### src/rtl/demux_1to4_16bit_reg_if.sv
// Stream bundle for the 1-to-4 demux: one valid/ready input, four valid/ready outputs.
// The producer/consumer side uses master and the demux uses slave.
interface demux_1to4_16bit_reg_if #(
    parameter int WIDTH     = 16,
    parameter int SEL_WIDTH = 2
);
    logic                 in_valid;
    logic                 in_ready;
    logic [WIDTH-1:0]     in_data;
    logic [SEL_WIDTH-1:0] in_sel;
    logic [3:0]           out_valid;
    logic [3:0]           out_ready;
    logic [WIDTH-1:0]     out_data0;
    logic [WIDTH-1:0]     out_data1;
    logic [WIDTH-1:0]     out_data2;
    logic [WIDTH-1:0]     out_data3;

    modport master (
        output in_valid, in_data, in_sel, out_ready,
        input  in_ready, out_valid, out_data0, out_data1, out_data2, out_data3
    );

    modport slave (
        input  in_valid, in_data, in_sel, out_ready,
        output in_ready, out_valid, out_data0, out_data1, out_data2, out_data3
    );
endinterface

### src/rtl/demux_1to4_16bit_reg.sv
// Registered 1-to-4 stream demux: one-entry output register per channel so a stalled
// consumer never blocks the others, plus a wrapping transfer counter per channel.
module demux_1to4_16bit_reg #(
    parameter int WIDTH     = 16,
    parameter int SEL_WIDTH = 2,
    parameter int CNT_WIDTH = 8
) (
    input  logic                 clk,
    input  logic                 rst_n,
    demux_1to4_16bit_reg_if.slave bus,
    input  logic                 cnt_clr,
    output logic [CNT_WIDTH-1:0] cnt0,
    output logic [CNT_WIDTH-1:0] cnt1,
    output logic [CNT_WIDTH-1:0] cnt2,
    output logic [CNT_WIDTH-1:0] cnt3
);
    localparam int NCH = 4;

    logic [NCH-1:0]       w_valid;
    logic [NCH-1:0]       w_load;
    logic [NCH-1:0]       w_drain;
    logic [WIDTH-1:0]     w_data [NCH];
    logic [CNT_WIDTH-1:0] w_cnt  [NCH];
    logic                 w_in_ready;
    logic                 w_in_fire;

    // Ready looks only at the addressed channel; a same-cycle drain frees the slot.
    assign w_in_ready   = ~w_valid[bus.in_sel] | bus.out_ready[bus.in_sel];
    assign w_in_fire    = bus.in_valid & w_in_ready;
    assign bus.in_ready = w_in_ready;

    generate
        for (genvar gi = 0; gi < NCH; gi++) begin : g_ch
            logic                 r_valid;
            logic [WIDTH-1:0]     r_data;
            logic [CNT_WIDTH-1:0] r_cnt;

            assign w_load[gi]  = w_in_fire & (bus.in_sel == SEL_WIDTH'(gi));
            assign w_drain[gi] = r_valid & bus.out_ready[gi];

            // Load wins over drain so a simultaneous drain+load keeps the slot full.
            always_ff @(posedge clk or negedge rst_n) begin
                if (!rst_n) begin
                    r_valid <= 1'b0;
                    r_data  <= '0;
                end else if (w_load[gi]) begin
                    r_valid <= 1'b1;
                    r_data  <= bus.in_data;
                end else if (w_drain[gi]) begin
                    r_valid <= 1'b0;
                end
            end

            always_ff @(posedge clk or negedge rst_n) begin
                if (!rst_n) begin
                    r_cnt <= '0;
                end else if (cnt_clr) begin
                    r_cnt <= '0;
                end else if (w_drain[gi]) begin
                    r_cnt <= r_cnt + CNT_WIDTH'(1);
                end
            end

            assign w_valid[gi] = r_valid;
            assign w_data[gi]  = r_data;
            assign w_cnt[gi]   = r_cnt;
        end
    endgenerate

    assign bus.out_valid = w_valid;
    assign bus.out_data0 = w_data[0];
    assign bus.out_data1 = w_data[1];
    assign bus.out_data2 = w_data[2];
    assign bus.out_data3 = w_data[3];

    assign cnt0 = w_cnt[0];
    assign cnt1 = w_cnt[1];
    assign cnt2 = w_cnt[2];
    assign cnt3 = w_cnt[3];
endmodule

### src/flat_wrapper.sv
// flat-port wrapper written by rule: the top's interface ports become plain ports
module demux_1to4_16bit_reg_flat 
#(
    parameter int WIDTH     = 16,
    parameter int SEL_WIDTH = 2,
    parameter int CNT_WIDTH = 8
)
  (clk, rst_n, cnt_clr, cnt0, cnt1, cnt2, cnt3, bus_in_valid, bus_in_data, bus_in_sel, bus_out_ready, bus_in_ready, bus_out_valid, bus_out_data0, bus_out_data1, bus_out_data2, bus_out_data3);
  demux_1to4_16bit_reg_if #(.WIDTH(WIDTH), .SEL_WIDTH(SEL_WIDTH)) bus_i ();
  input  logic clk;
  input  logic rst_n;
  input  logic cnt_clr;
  output logic [CNT_WIDTH-1:0] cnt0;
  output logic [CNT_WIDTH-1:0] cnt1;
  output logic [CNT_WIDTH-1:0] cnt2;
  output logic [CNT_WIDTH-1:0] cnt3;
  input wire logic [$bits(bus_i.in_valid)-1:0] bus_in_valid;
  input wire logic [$bits(bus_i.in_data)-1:0] bus_in_data;
  input wire logic [$bits(bus_i.in_sel)-1:0] bus_in_sel;
  input wire logic [$bits(bus_i.out_ready)-1:0] bus_out_ready;
  output wire logic [$bits(bus_i.in_ready)-1:0] bus_in_ready;
  output wire logic [$bits(bus_i.out_valid)-1:0] bus_out_valid;
  output wire logic [$bits(bus_i.out_data0)-1:0] bus_out_data0;
  output wire logic [$bits(bus_i.out_data1)-1:0] bus_out_data1;
  output wire logic [$bits(bus_i.out_data2)-1:0] bus_out_data2;
  output wire logic [$bits(bus_i.out_data3)-1:0] bus_out_data3;
  assign bus_i.in_valid = bus_in_valid;
  assign bus_i.in_data = bus_in_data;
  assign bus_i.in_sel = bus_in_sel;
  assign bus_i.out_ready = bus_out_ready;
  assign bus_in_ready = bus_i.in_ready;
  assign bus_out_valid = bus_i.out_valid;
  assign bus_out_data0 = bus_i.out_data0;
  assign bus_out_data1 = bus_i.out_data1;
  assign bus_out_data2 = bus_i.out_data2;
  assign bus_out_data3 = bus_i.out_data3;
  demux_1to4_16bit_reg #(.WIDTH(WIDTH), .SEL_WIDTH(SEL_WIDTH), .CNT_WIDTH(CNT_WIDTH)) u_core (.clk(clk), .rst_n(rst_n), .bus(bus_i), .cnt_clr(cnt_clr), .cnt0(cnt0), .cnt1(cnt1), .cnt2(cnt2), .cnt3(cnt3));
endmodule
### config.mk
export PLATFORM = ihp-sg13g2
export DESIGN_NAME = demux_1to4_16bit_reg_flat
export DESIGN_NICKNAME = d
export VERILOG_FILES = /design/src/rtl/demux_1to4_16bit_reg_if.sv /design/src/rtl/demux_1to4_16bit_reg.sv /design/src/flat_wrapper.sv
export SDC_FILE = /design/constraint.sdc
export NUM_CORES = 1
export LEC_CHECK = 0
export ABC_AREA = 1
export BUFFER_PORTS_ARGS = -buffer_cell sg13g2_buf_2
export CORE_MARGIN = 20
export CORE_UTILIZATION = 45
export DETAILED_ROUTE_END_ITERATION = 10
export PLACE_DENSITY = 0.7
export SETUP_SLACK_MARGIN = 0.5
export SLEW_MARGIN = 20
export SYNTH_ARGS = -nofsm -noshare
export SYNTH_HDL_FRONTEND = slang
export SYNTH_SLANG_ARGS = --single-unit
### constraint.sdc
create_clock -name clk -period 1 [get_ports clk]
set_input_delay 0.05 -clock clk [delete_from_list [all_inputs] [get_ports clk]]
set_output_delay 0.05 -clock clk [all_outputs]
set_load 0.05 [all_outputs]
==> impl_metrics.yaml, run 1 <==
run_status:
  outcome: "finished with violations"
  violations: "hold timing, fanout limit, setup timing"
logic_synthesis:
  postSynthAreaPerCell_um2: 16.65
  synth_nets: 526
  synth_common_cells: "155 x nand2_1, 100 x dfrbpq_1, 68 x nand4_1"
  yosysWarningCount: 1
  syn_inst: 500
  synth_largest_area_cell: "dfrbpq_1"
  ys_seq_area_share_pct: 58.85
  yosysMostFrequentCell: "nand2_1"
  syn-cell-area_um2: 8324
  synth.top_cell.area_share_pct: 58.85
  synthFlopType: "dfrbpq_1"
  synth.area.top_cells: "dfrbpq_1 59%, nand2_1 14%, nand4_1 8.9%"
  ys_seq_elements: 100
  ys_types: 18
sta:
  drv_fanout: 1
  holdWs_ns: -0.05037
  layout_setup_ws_ns: -0.2914
  timing.fmax_mhz: 774.4
  finalCritPeriodShare_pct: 129.1
  tns_ns: -13.04
  setup_viol: 81
  finClkSkew_ns: 0.006434
  slew_headroom_pct: 88.29
  final-max-slew-violation-count: 0
  rsz0062_at_grt: "yes"
  worst_pin_slew_ns: 0.2936
  finalHoldViolations: 6
  period_needed_ns: 1.291
clock_network:
  cts_buffer_depth: 2
  postCtsHoldBufs: 21
  clkLatencyLatePin_ns: 0.34
  numClockSinks: 100
  clk_pin_slew_worst_paths_ns: 0.04
  h-tree-depth: 4
  numCtsBuffers: 17
  root_buffer: "buf_4"
  cts_tree: "built"
hold_path:
  hold_class: "in -> reg"
setup_path:
  crit_path_end_kind: "register"
  crit_arrival_ns: 1.51
  crit_fanout: 5
  required_ns: 1.22
  critPathKind: "reg -> reg"
  start_kind: "register"
floorplan:
  io_pins: 127
  core_um2: 17970
  dieArea_um2: 30980
  rows: 35
  taps: 0
  die_x_um: 176.0
  dieHeight_um: 176.0
  start_util_pct: 46.32
drt:
  dr_wl_metal3_um: 11210
  drt-metal2-wl_um: 16630
  drtIter0Drc: 421
  wl_per_cell_um: 34.46
  post-route-drc-count: 0
  drt.antenna.violating_nets: 0
  drt_wl_total_um: 30570
  drtPass1Iterations: 4
  viasPerCell: 6.383
  via_count: 5662
  dr_wl_metal4_um: 2687
power:
  leakage_nw: 385.7
  power_density_nw_per_um2: 828.7
  irDropWorstVdd_uv: 14890
global_route:
  grt_max_degree: 17
  grt_antenna_before_repair: 0
  grt_pass1_vias: 4979
  grt_overflow: 0
  grt_usage_pct: 10.42
  grt_pass1_wl_um: 36200
finish:
  layout.nets: 900
  final_area_um2: 15340
  antennaDiodeCount: 0
  instances_no_fill: 887
  drive_gt1_share_pct: 57.16
  area_delta_synth_final_pct: 84.24
place:
  post_dp_cell_area_um2: 10000
  io_buffers: 126
  hpwl_um: 14850
  dpl.cell_count: 670
  place.gp.congestion: 0.5500
flow_run:
  max_cap_viol_count: 0
cells by family (layout without fill, tap and decap cells):
kind of cell | after synthesis | after routing | share of synthesized area, %
compound gates | 17 | 17 | 1.853
buf+inv | 61 | 448 | 7.018
flops | 100 | 100 | 58.85
simple gates | 322 | 322 | 32.28
flip-flops by register name, summed over array words and instances, names as in the netlist:
signal,flops
u_core.bus.out_data1,16
u_core.cnt2,8
u_core.cnt1,8
u_core.g_ch.r_valid,4
u_core.cnt3,8
u_core.bus.out_data2,16
u_core.bus.out_data0,16
u_core.bus.out_data3,16
u_core.cnt0,8
worst max-delay path, stage by stage, from the launching register on:
cell and delay [ns]:
dfrbpq_2 0.19, inv_2 0.03, nor2_1 0.08, nor2_2 0.06, nand2_2 0.03, nand2_2 0.07, buf_1 0.08, buf_2 0.08
buf_8 0.08, nand3_1 0.05, buf_4 0.13, buf_1 0.09, buf_1 0.07, buf_1 0.07, o21ai_1 0.05
per-layer routing:
layer	share of wire, %	global-route usage, %
Metal2	54	28.00
Metal4	8.8	0.5868
Metal3	37	14.77
Metal5	0.15	0
per-stage QoR:
| stage | power [mW] | worst slack, ns | utilization [%] |
|---|---|---|---|
| after detailed placement | 8.467 | -0.1888 | 55.67 |
| after global routing | 13.06 | -0.3691 | 85.34 |
| final | 12.71 | -0.2914 | 85.34 |
| after global placement | 8.429 | -0.03111 | 55.59 |
| after CTS | 12.07 | -0.2353 | 76.74 |
| after floorplan | 7.704 | 0.09226 | - |
placed cells by master, fill, tap and decap left out, types with 10 or more instances in the layout:
cell type	n
nand2_2	113
buf_2	56
nand3_1	16
nor2_2	23
nor2b_2	10
inv_1	30
nor2_1	22
buf_16	23
nor3_2	15
nand2_1	43
buf_1	158
dlygate4sd3_1	21
buf_8	142
dfrbpq_2	100
o21ai_1	13
nand4_1	68
path summary, 6_finish.rpt:
| path | slack, ns | cells past startpoint | end | start |
|---|---|---|---|---|
| worst max-delay path | -0.29 | 14 | u_core.g_ch[3].r_valid | u_core.g_ch[1].r_valid |
| worst min-delay path | -0.05 | 2 | u_core.cnt2[5] | cnt_clr |
| worst max register to register | -0.29 | 14 | u_core.g_ch[3].r_valid | u_core.g_ch[1].r_valid |
| worst min register to register | 0.30 | 2 | u_core.bus.out_data0[14] | u_core.bus.out_data0[14] |
| max in group asynchronous | 0.63 | 2 | u_core.bus.out_data3[0] | rst_n |
| min in group asynchronous | 0.05 | 2 | u_core.g_ch[1].r_valid | rst_n |
timing repair:
| item | in CTS | in global routing |
|---|---|---|
| hold endpoints to repair | 75 | 6 |
| setup endpoints to repair | 201 | 201 |
| resized for setup | 359 | 187 |
| setup buffers | 98 | 66 |
| pin swaps | 31 | 35 |
cell type report:
type	instances	area [um2]
clock buffers	20	413.7
fillers	500	2635
flip-flops and latches	100	5080
clock inverters	12	65.32
multi-input cells	339	3496
inverters	29	203.2
repair buffers	387	6078
power breakdown:
part	internal (mW)	switching, mW	total (mW)
Combinational	1.86	1.90	3.76
Clock	1.28	1.12	2.40
Sequential	6.23	0.326	6.55
Power figures use the tool's default switching activity.
==> run 2: changes to the inputs <==
CORE_ASPECT_RATIO = 1.25   (was default)
clock period = 1.3 ns   (was 1 ns; I/O delays follow)
==> impl_metrics.yaml, run 2 (synthesis results as in run 1) <==
global_route:
  grt_max_degree: 17
  grt_usage_pct: 9.243
  grt_pass1_wl_um: 32160
  grt_antenna_before_repair: 0
  grt_pass1_vias: 4471
  grt_overflow: 0
hold_path:
  hold_class: "in -> async"
sta:
  rsz0062_at_grt: "yes"
  tns_ns: 0
  setup_viol: 0
  timing.fmax_mhz: 839.1
  period_needed_ns: 1.192
  finClkSkew_ns: 0.01053
  holdWs_ns: 0.009972
  drv_fanout: 1
  slew_headroom_pct: 90.45
  worst_pin_slew_ns: 0.2394
  final-max-slew-violation-count: 0
  finalCritPeriodShare_pct: 91.68
  finalHoldViolations: 0
  layout_setup_ws_ns: 0.1082
setup_path:
  critPathKind: "reg -> reg"
  crit_buf_inv: 12
  crit_fanout: 2
  crit_path_end_kind: "register"
  cpMostUsedCell: "buf_1"
  slowest_stage: "dfrbpq_2"
  critical_path.max_stage_delay_ns: 0.19
  start_kind: "register"
  crit_arrival_ns: 1.36
  crit_chain: "inv_2 -> buf_1 -> buf_1 -> buf_1 -> buf_1 -> buf_1 -> buf_1 -> buf_1 -> buf_1 -> buf_1 -> buf_1 -> buf_1 -> o21ai_1"
  required_ns: 1.47
  critPathTopFamily: "buffers and inverters"
  regToRegSetupSlack_ns: 0.11
drt:
  drt.antenna.violating_nets: 0
  post-route-drc-count: 0
  drtPass1Iterations: 4
  viasPerCell: 6.062
  wl_per_cell_um: 29.61
  via_count: 4916
  dr_wl_metal4_um: 1365
  top_layer: "Metal5"
  drt-metal2-wl_um: 13320
  drtIter0Drc: 266
  dr_wl_metal3_um: 9277
  drt_wl_total_um: 24010
floorplan:
  die_x_um: 161.7
  dieArea_um2: 31050
  io_pins: 127
  start_util_pct: 46.50
  core_um2: 17900
  dieHeight_um: 192.1
  rows: 39
  taps: 0
finish:
  multi_input_area_um2: 3360
  final_area_um2: 13220
  antennaDiodeCount: 0
  layout.nets: 824
  final-seq-area_um2: 4939
  final_common_cell: "buf_2"
  final_cell_mix: "135 x buf_2, 104 x buf_1, 93 x nand2_2"
  area_delta_synth_final_pct: 58.76
  drive_gt1_share_pct: 45.99
  nFillCells: 691
run_status:
  outcome: "finished with violations"
  violations: "fanout limit"
clock_network:
  cts_tree: "built"
  numClockSinks: 100
  numCtsBuffers: 17
  clkLatencyLatePin_ns: 0.30
  root_buffer: "buf_8"
  cts_buffer_depth: 2
  clk_pin_slew_worst_paths_ns: 0.03
  h-tree-depth: 4
place:
  io_buffers: 126
  hpwl_um: 15470
  post_dp_cell_area_um2: 9658
  pre_cts_ws_ns: 0.09016
  place.gp.congestion: 0.5673
power:
  power_density_nw_per_um2: 738.3
  irDropWorstVdd_uv: 15750
  power.total_mw: 9.758
  leakage_nw: 438.7
flow_run:
  max_cap_viol_count: 0
==> run 2: changes by cell type in the layout (fill, tap and decap cells not counted), moves of 10 or more <==
| cell | delta |
|---|---|
| buf_1 | -54 |
| buf_16 | +10 |
| buf_2 | +79 |
| buf_8 | -110 |
| dfrbpq_1 | +78 |
| dfrbpq_2 | -78 |
| nand2_1 | +20 |
| nand2_2 | -20 |
==> run 2: power by group <==
part	switching, mW	internal (mW)
clock network	0.964	1.90
logic	1.26	0.745
registers	0.187	4.70
total	2.41	7.34
==> run 2: final timing paths <==
| check | startpoint | to | depth (start not counted) |
|---|---|---|---|
| worst max-delay path | u_core.g_ch[1].r_valid | u_core.g_ch[1].r_valid | 13 |
| worst min-delay path | rst_n | u_core.bus.out_data2[0] | 1 |
| worst max register to register | u_core.g_ch[1].r_valid | u_core.g_ch[1].r_valid | 13 |
| worst min register to register | u_core.bus.out_data3[3] | u_core.bus.out_data3[3] | 2 |
| max in group asynchronous | rst_n | u_core.cnt3[6] | 3 |
| min in group clk | cnt_clr | u_core.cnt0[3] | 4 |
==> run 2: layer usage <==
metal | GRT usage [%] | vias up
Metal2 | 25.11 | 2291
Metal1 | - | 2362
Metal5 | 0 | -
Metal3 | 13.26 | 254
Metal4 | 0.08869 | 9
==> run 2: layout make-up <==
type | count | share of cell area [%]
Multi-Input combinational cell | 339 | 25.43
Clock buffer | 20 | 5.835
Inverter | 29 | 1.442
Clock inverter | 12 | 0.4942
Timing Repair Buffer | 311 | 29.43
Sequential cell | 100 | 37.37
==> run 2: per-stage QoR <==
stage          util, %  cells
2_1_floorplan        -    500
4_1_cts          66.75    774
5_1_grt          73.82    811
6_report         73.82    811
3_5_place_dp     53.95    666
3_3_place_gp     53.95    666
==> run 2: worst register-to-register path: stages, from the launching register on <==
cell and delay [ns]:
dfrbpq_2 0.19, inv_2 0.03, buf_1 0.07, buf_1 0.07, buf_1 0.07, buf_1 0.06, buf_1 0.06, buf_1 0.07
buf_1 0.08, buf_1 0.08, buf_1 0.08, buf_1 0.07, buf_1 0.06, o21ai_1 0.07
==> run 2: what timing repair did <==
| item | CTS | global route |
|---|---|---|
| setup buffers | 55 | 37 |
| hold buffers | 21 | 0 |
| pin swaps | 34 | 35 |
| gates cloned | 0 | 0 |
| endpoints found under the setup margin | 88 | 114 |
| resized for setup | 125 | 149 |
| hold endpoints to repair | 70 | 0 |
==> run 3: changes to the inputs <==
CELL_PAD_IN_SITES_DETAIL_PLACEMENT = 1   (was default)
CELL_PAD_IN_SITES_GLOBAL_PLACEMENT = 1   (was default)
CORE_UTILIZATION = 42   (was 45)
PLACE_DENSITY = 0.82   (was 0.7)
==> impl_metrics.yaml, run 3 (synthesis results as in run 1) <==
setup_path:
  start_kind: "register"
  crit_chain: "inv_2 -> nor2_1 -> nor2_1 -> nand2_2 -> nand2_2 -> buf_8 -> nand3_1 -> buf_4 -> buf_4 -> buf_16 -> nand2_1 -> nand2_1"
  crit_fanout: 7
  rr_startpoint: "u_core.g_ch[1].r_valid"
  critical_path.max_stage_delay_ns: 0.19
  required_ns: 1.47
  critPathTopFamily: "simple AND/OR/NAND/NOR gates"
  regToRegSetupSlack_ns: 0.13
  crit_buf_inv: 5
  crit_arrival_ns: 1.34
  r2r_cells: 12
  critPathKind: "reg -> reg"
  slowest_stage: "dfrbpq_2"
  crit_path_end_kind: "register"
  r2r-end: "u_core.bus.out_data0[11]"
power:
  power_density_nw_per_um2: 757.9
  internal_power_mw: 7.287
  seqPwrFrac_pct: 50.3
  leakage_nw: 416.1
  p_clk_share_pct: 29.4
  p_sw_share_pct: 25.27
  power_switching_mw: 2.464
  irDropWorstVdd_uv: 14970
  combPwrFrac_pct: 20.3
place:
  dpl.cell_count: 661
  hpwl_um: 16580
  post_dp_cell_area_um2: 9600
  io_buffers: 126
  pre_cts_ws_ns: 0.03444
  place.gp.congestion: 0.5813
floorplan:
  dieHeight_um: 197.4
  start_util_pct: 43.78
  io_pins: 127
  rows: 40
  dieArea_um2: 32750
  die_x_um: 165.9
  core_um2: 19010
  taps: 0
clock_network:
  h-tree-depth: 4
  clkLatencyLatePin_ns: 0.30
  cts_tree: "built"
  clk_pin_slew_worst_paths_ns: 0.03
  numClockSinks: 100
  cts_buffer_depth: 2
  root_buffer: "buf_8"
  numCtsBuffers: 17
drt:
  dr_wl_metal3_um: 10610
  post-route-drc-count: 0
  top_layer: "Metal4"
  drt.antenna.violating_nets: 0
  via_count: 4946
  drt-metal2-wl_um: 16410
  drtIter0Drc: 280
  drtPass1Iterations: 5
  wl_per_cell_um: 35.98
  dr_wl_metal4_um: 1327
  viasPerCell: 6.277
  drt_wl_total_um: 28350
sta:
  worst_pin_slew_ns: 0.3013
  layout_setup_ws_ns: 0.1299
  timing.fmax_mhz: 854.6
  slew_headroom_pct: 87.98
  finClkSkew_ns: 0.004721
  finalHoldViolations: 0
  tns_ns: 0
  drv_fanout: 1
  final-max-slew-violation-count: 0
  setup_viol: 0
  finalCritPeriodShare_pct: 90.01
  holdWs_ns: 0.04247
  period_needed_ns: 1.170
  rsz0062_at_grt: "yes"
hold_path:
  hold_class: "in -> async"
finish:
  layout.nets: 801
  drive_gt1_share_pct: 45.56
  area_delta_synth_final_pct: 54.58
  nFillCells: 1166
  final_cell_mix: "129 x buf_2, 81 x nand2_2, 80 x buf_1"
  antennaDiodeCount: 0
  final_area_um2: 12870
  final_common_cell: "buf_2"
  instances_no_fill: 788
global_route:
  grt_pass1_wl_um: 37470
  grt_usage_pct: 10.23
  grt_max_degree: 17
  grt_overflow: 0
  grt_antenna_before_repair: 0
  grt_pass1_vias: 4939
flow_run:
  max_cap_viol_count: 0
run_status:
  violations: "fanout limit"
  outcome: "finished with violations"
## run 3: changes by cell type in the layout (fill, tap and decap cells not counted), sizes merged
| cell | change |
|---|---|
| dlygate4sd3 | +1 |
| buf | -24 |
## run 3: area by class of cell
type,count,area [um2],share of cell area [%]
sequential,100,4941,38.40
timing repair buffer,288,3582,27.83
multi-input combinational,339,3311,25.73
clock buffer,20,771.1,5.993
inverter,29,197.8,1.537
clock inverter,12,65.32,0.5076
## run 3: worst reg2reg max path: stages (launching register included)
cell      delay, ns
dfrbpq_2       0.19
inv_2          0.03
nor2_1         0.09
nor2_1         0.07
nand2_2        0.04
nand2_2        0.08
buf_8          0.11
nand3_1        0.06
buf_4          0.11
buf_4          0.09
buf_16         0.08
nand2_1        0.06
nand2_1        0.05
## run 3: stage by stage
| step | util, % | power [mW] |
|---|---|---|
| 2_1_floorplan | - | 5.906 |
| 3_3_place_gp | 50.45 | 6.422 |
| 3_5_place_dp | 50.49 | 6.456 |
| 4_1_cts | 63.83 | 9.608 |
| 5_1_grt | 67.67 | 10.02 |
| 6_report | 67.67 | 9.752 |
## run 3: power groups by stage
stage                     combinational (mW)  sequential [mW]  clock, mW
final                                   1.98             4.91       2.87
after floorplan                        0.385             5.52          0
after global routing                    2.08             4.93       3.01
after CTS                               1.84             4.89       2.87
after detailed placement                1.57             4.89          0
after global placement                  1.54             4.88          0
## run 3: worst max-delay path by stage
stage | from | to | cells after the start
3_3_place_gp | bus_in_sel[1] | u_core.bus.out_data1[2] | 11
2_1_floorplan | u_core.cnt1[0] | u_core.cnt1[6] | 7
4_1_cts | u_core.g_ch[0].r_valid | bus_in_ready | 8
6_report | u_core.g_ch[1].r_valid | u_core.bus.out_data0[11] | 12
5_1_grt | u_core.g_ch[1].r_valid | u_core.bus.out_data0[11] | 12
3_5_place_dp | bus_in_sel[0] | u_core.bus.out_data3[12] | 12
## run 3: per-layer routing
metal	track usage [%]	up-vias
Metal3	13.78	162
Metal2	28.23	2470
Metal5	0	-
Metal1	-	2314
Metal4	0.8446	0
## run 3: what timing repair did
action                                  in CTS  in global routing
setup buffers                               57                 16
cloned                                       0                  0
endpoints found under the setup margin      91                122
pin swaps                                   37                 27
hold buffers                                22                  0
resized for setup                          161                107
endpoints found under the hold margin       62                  0
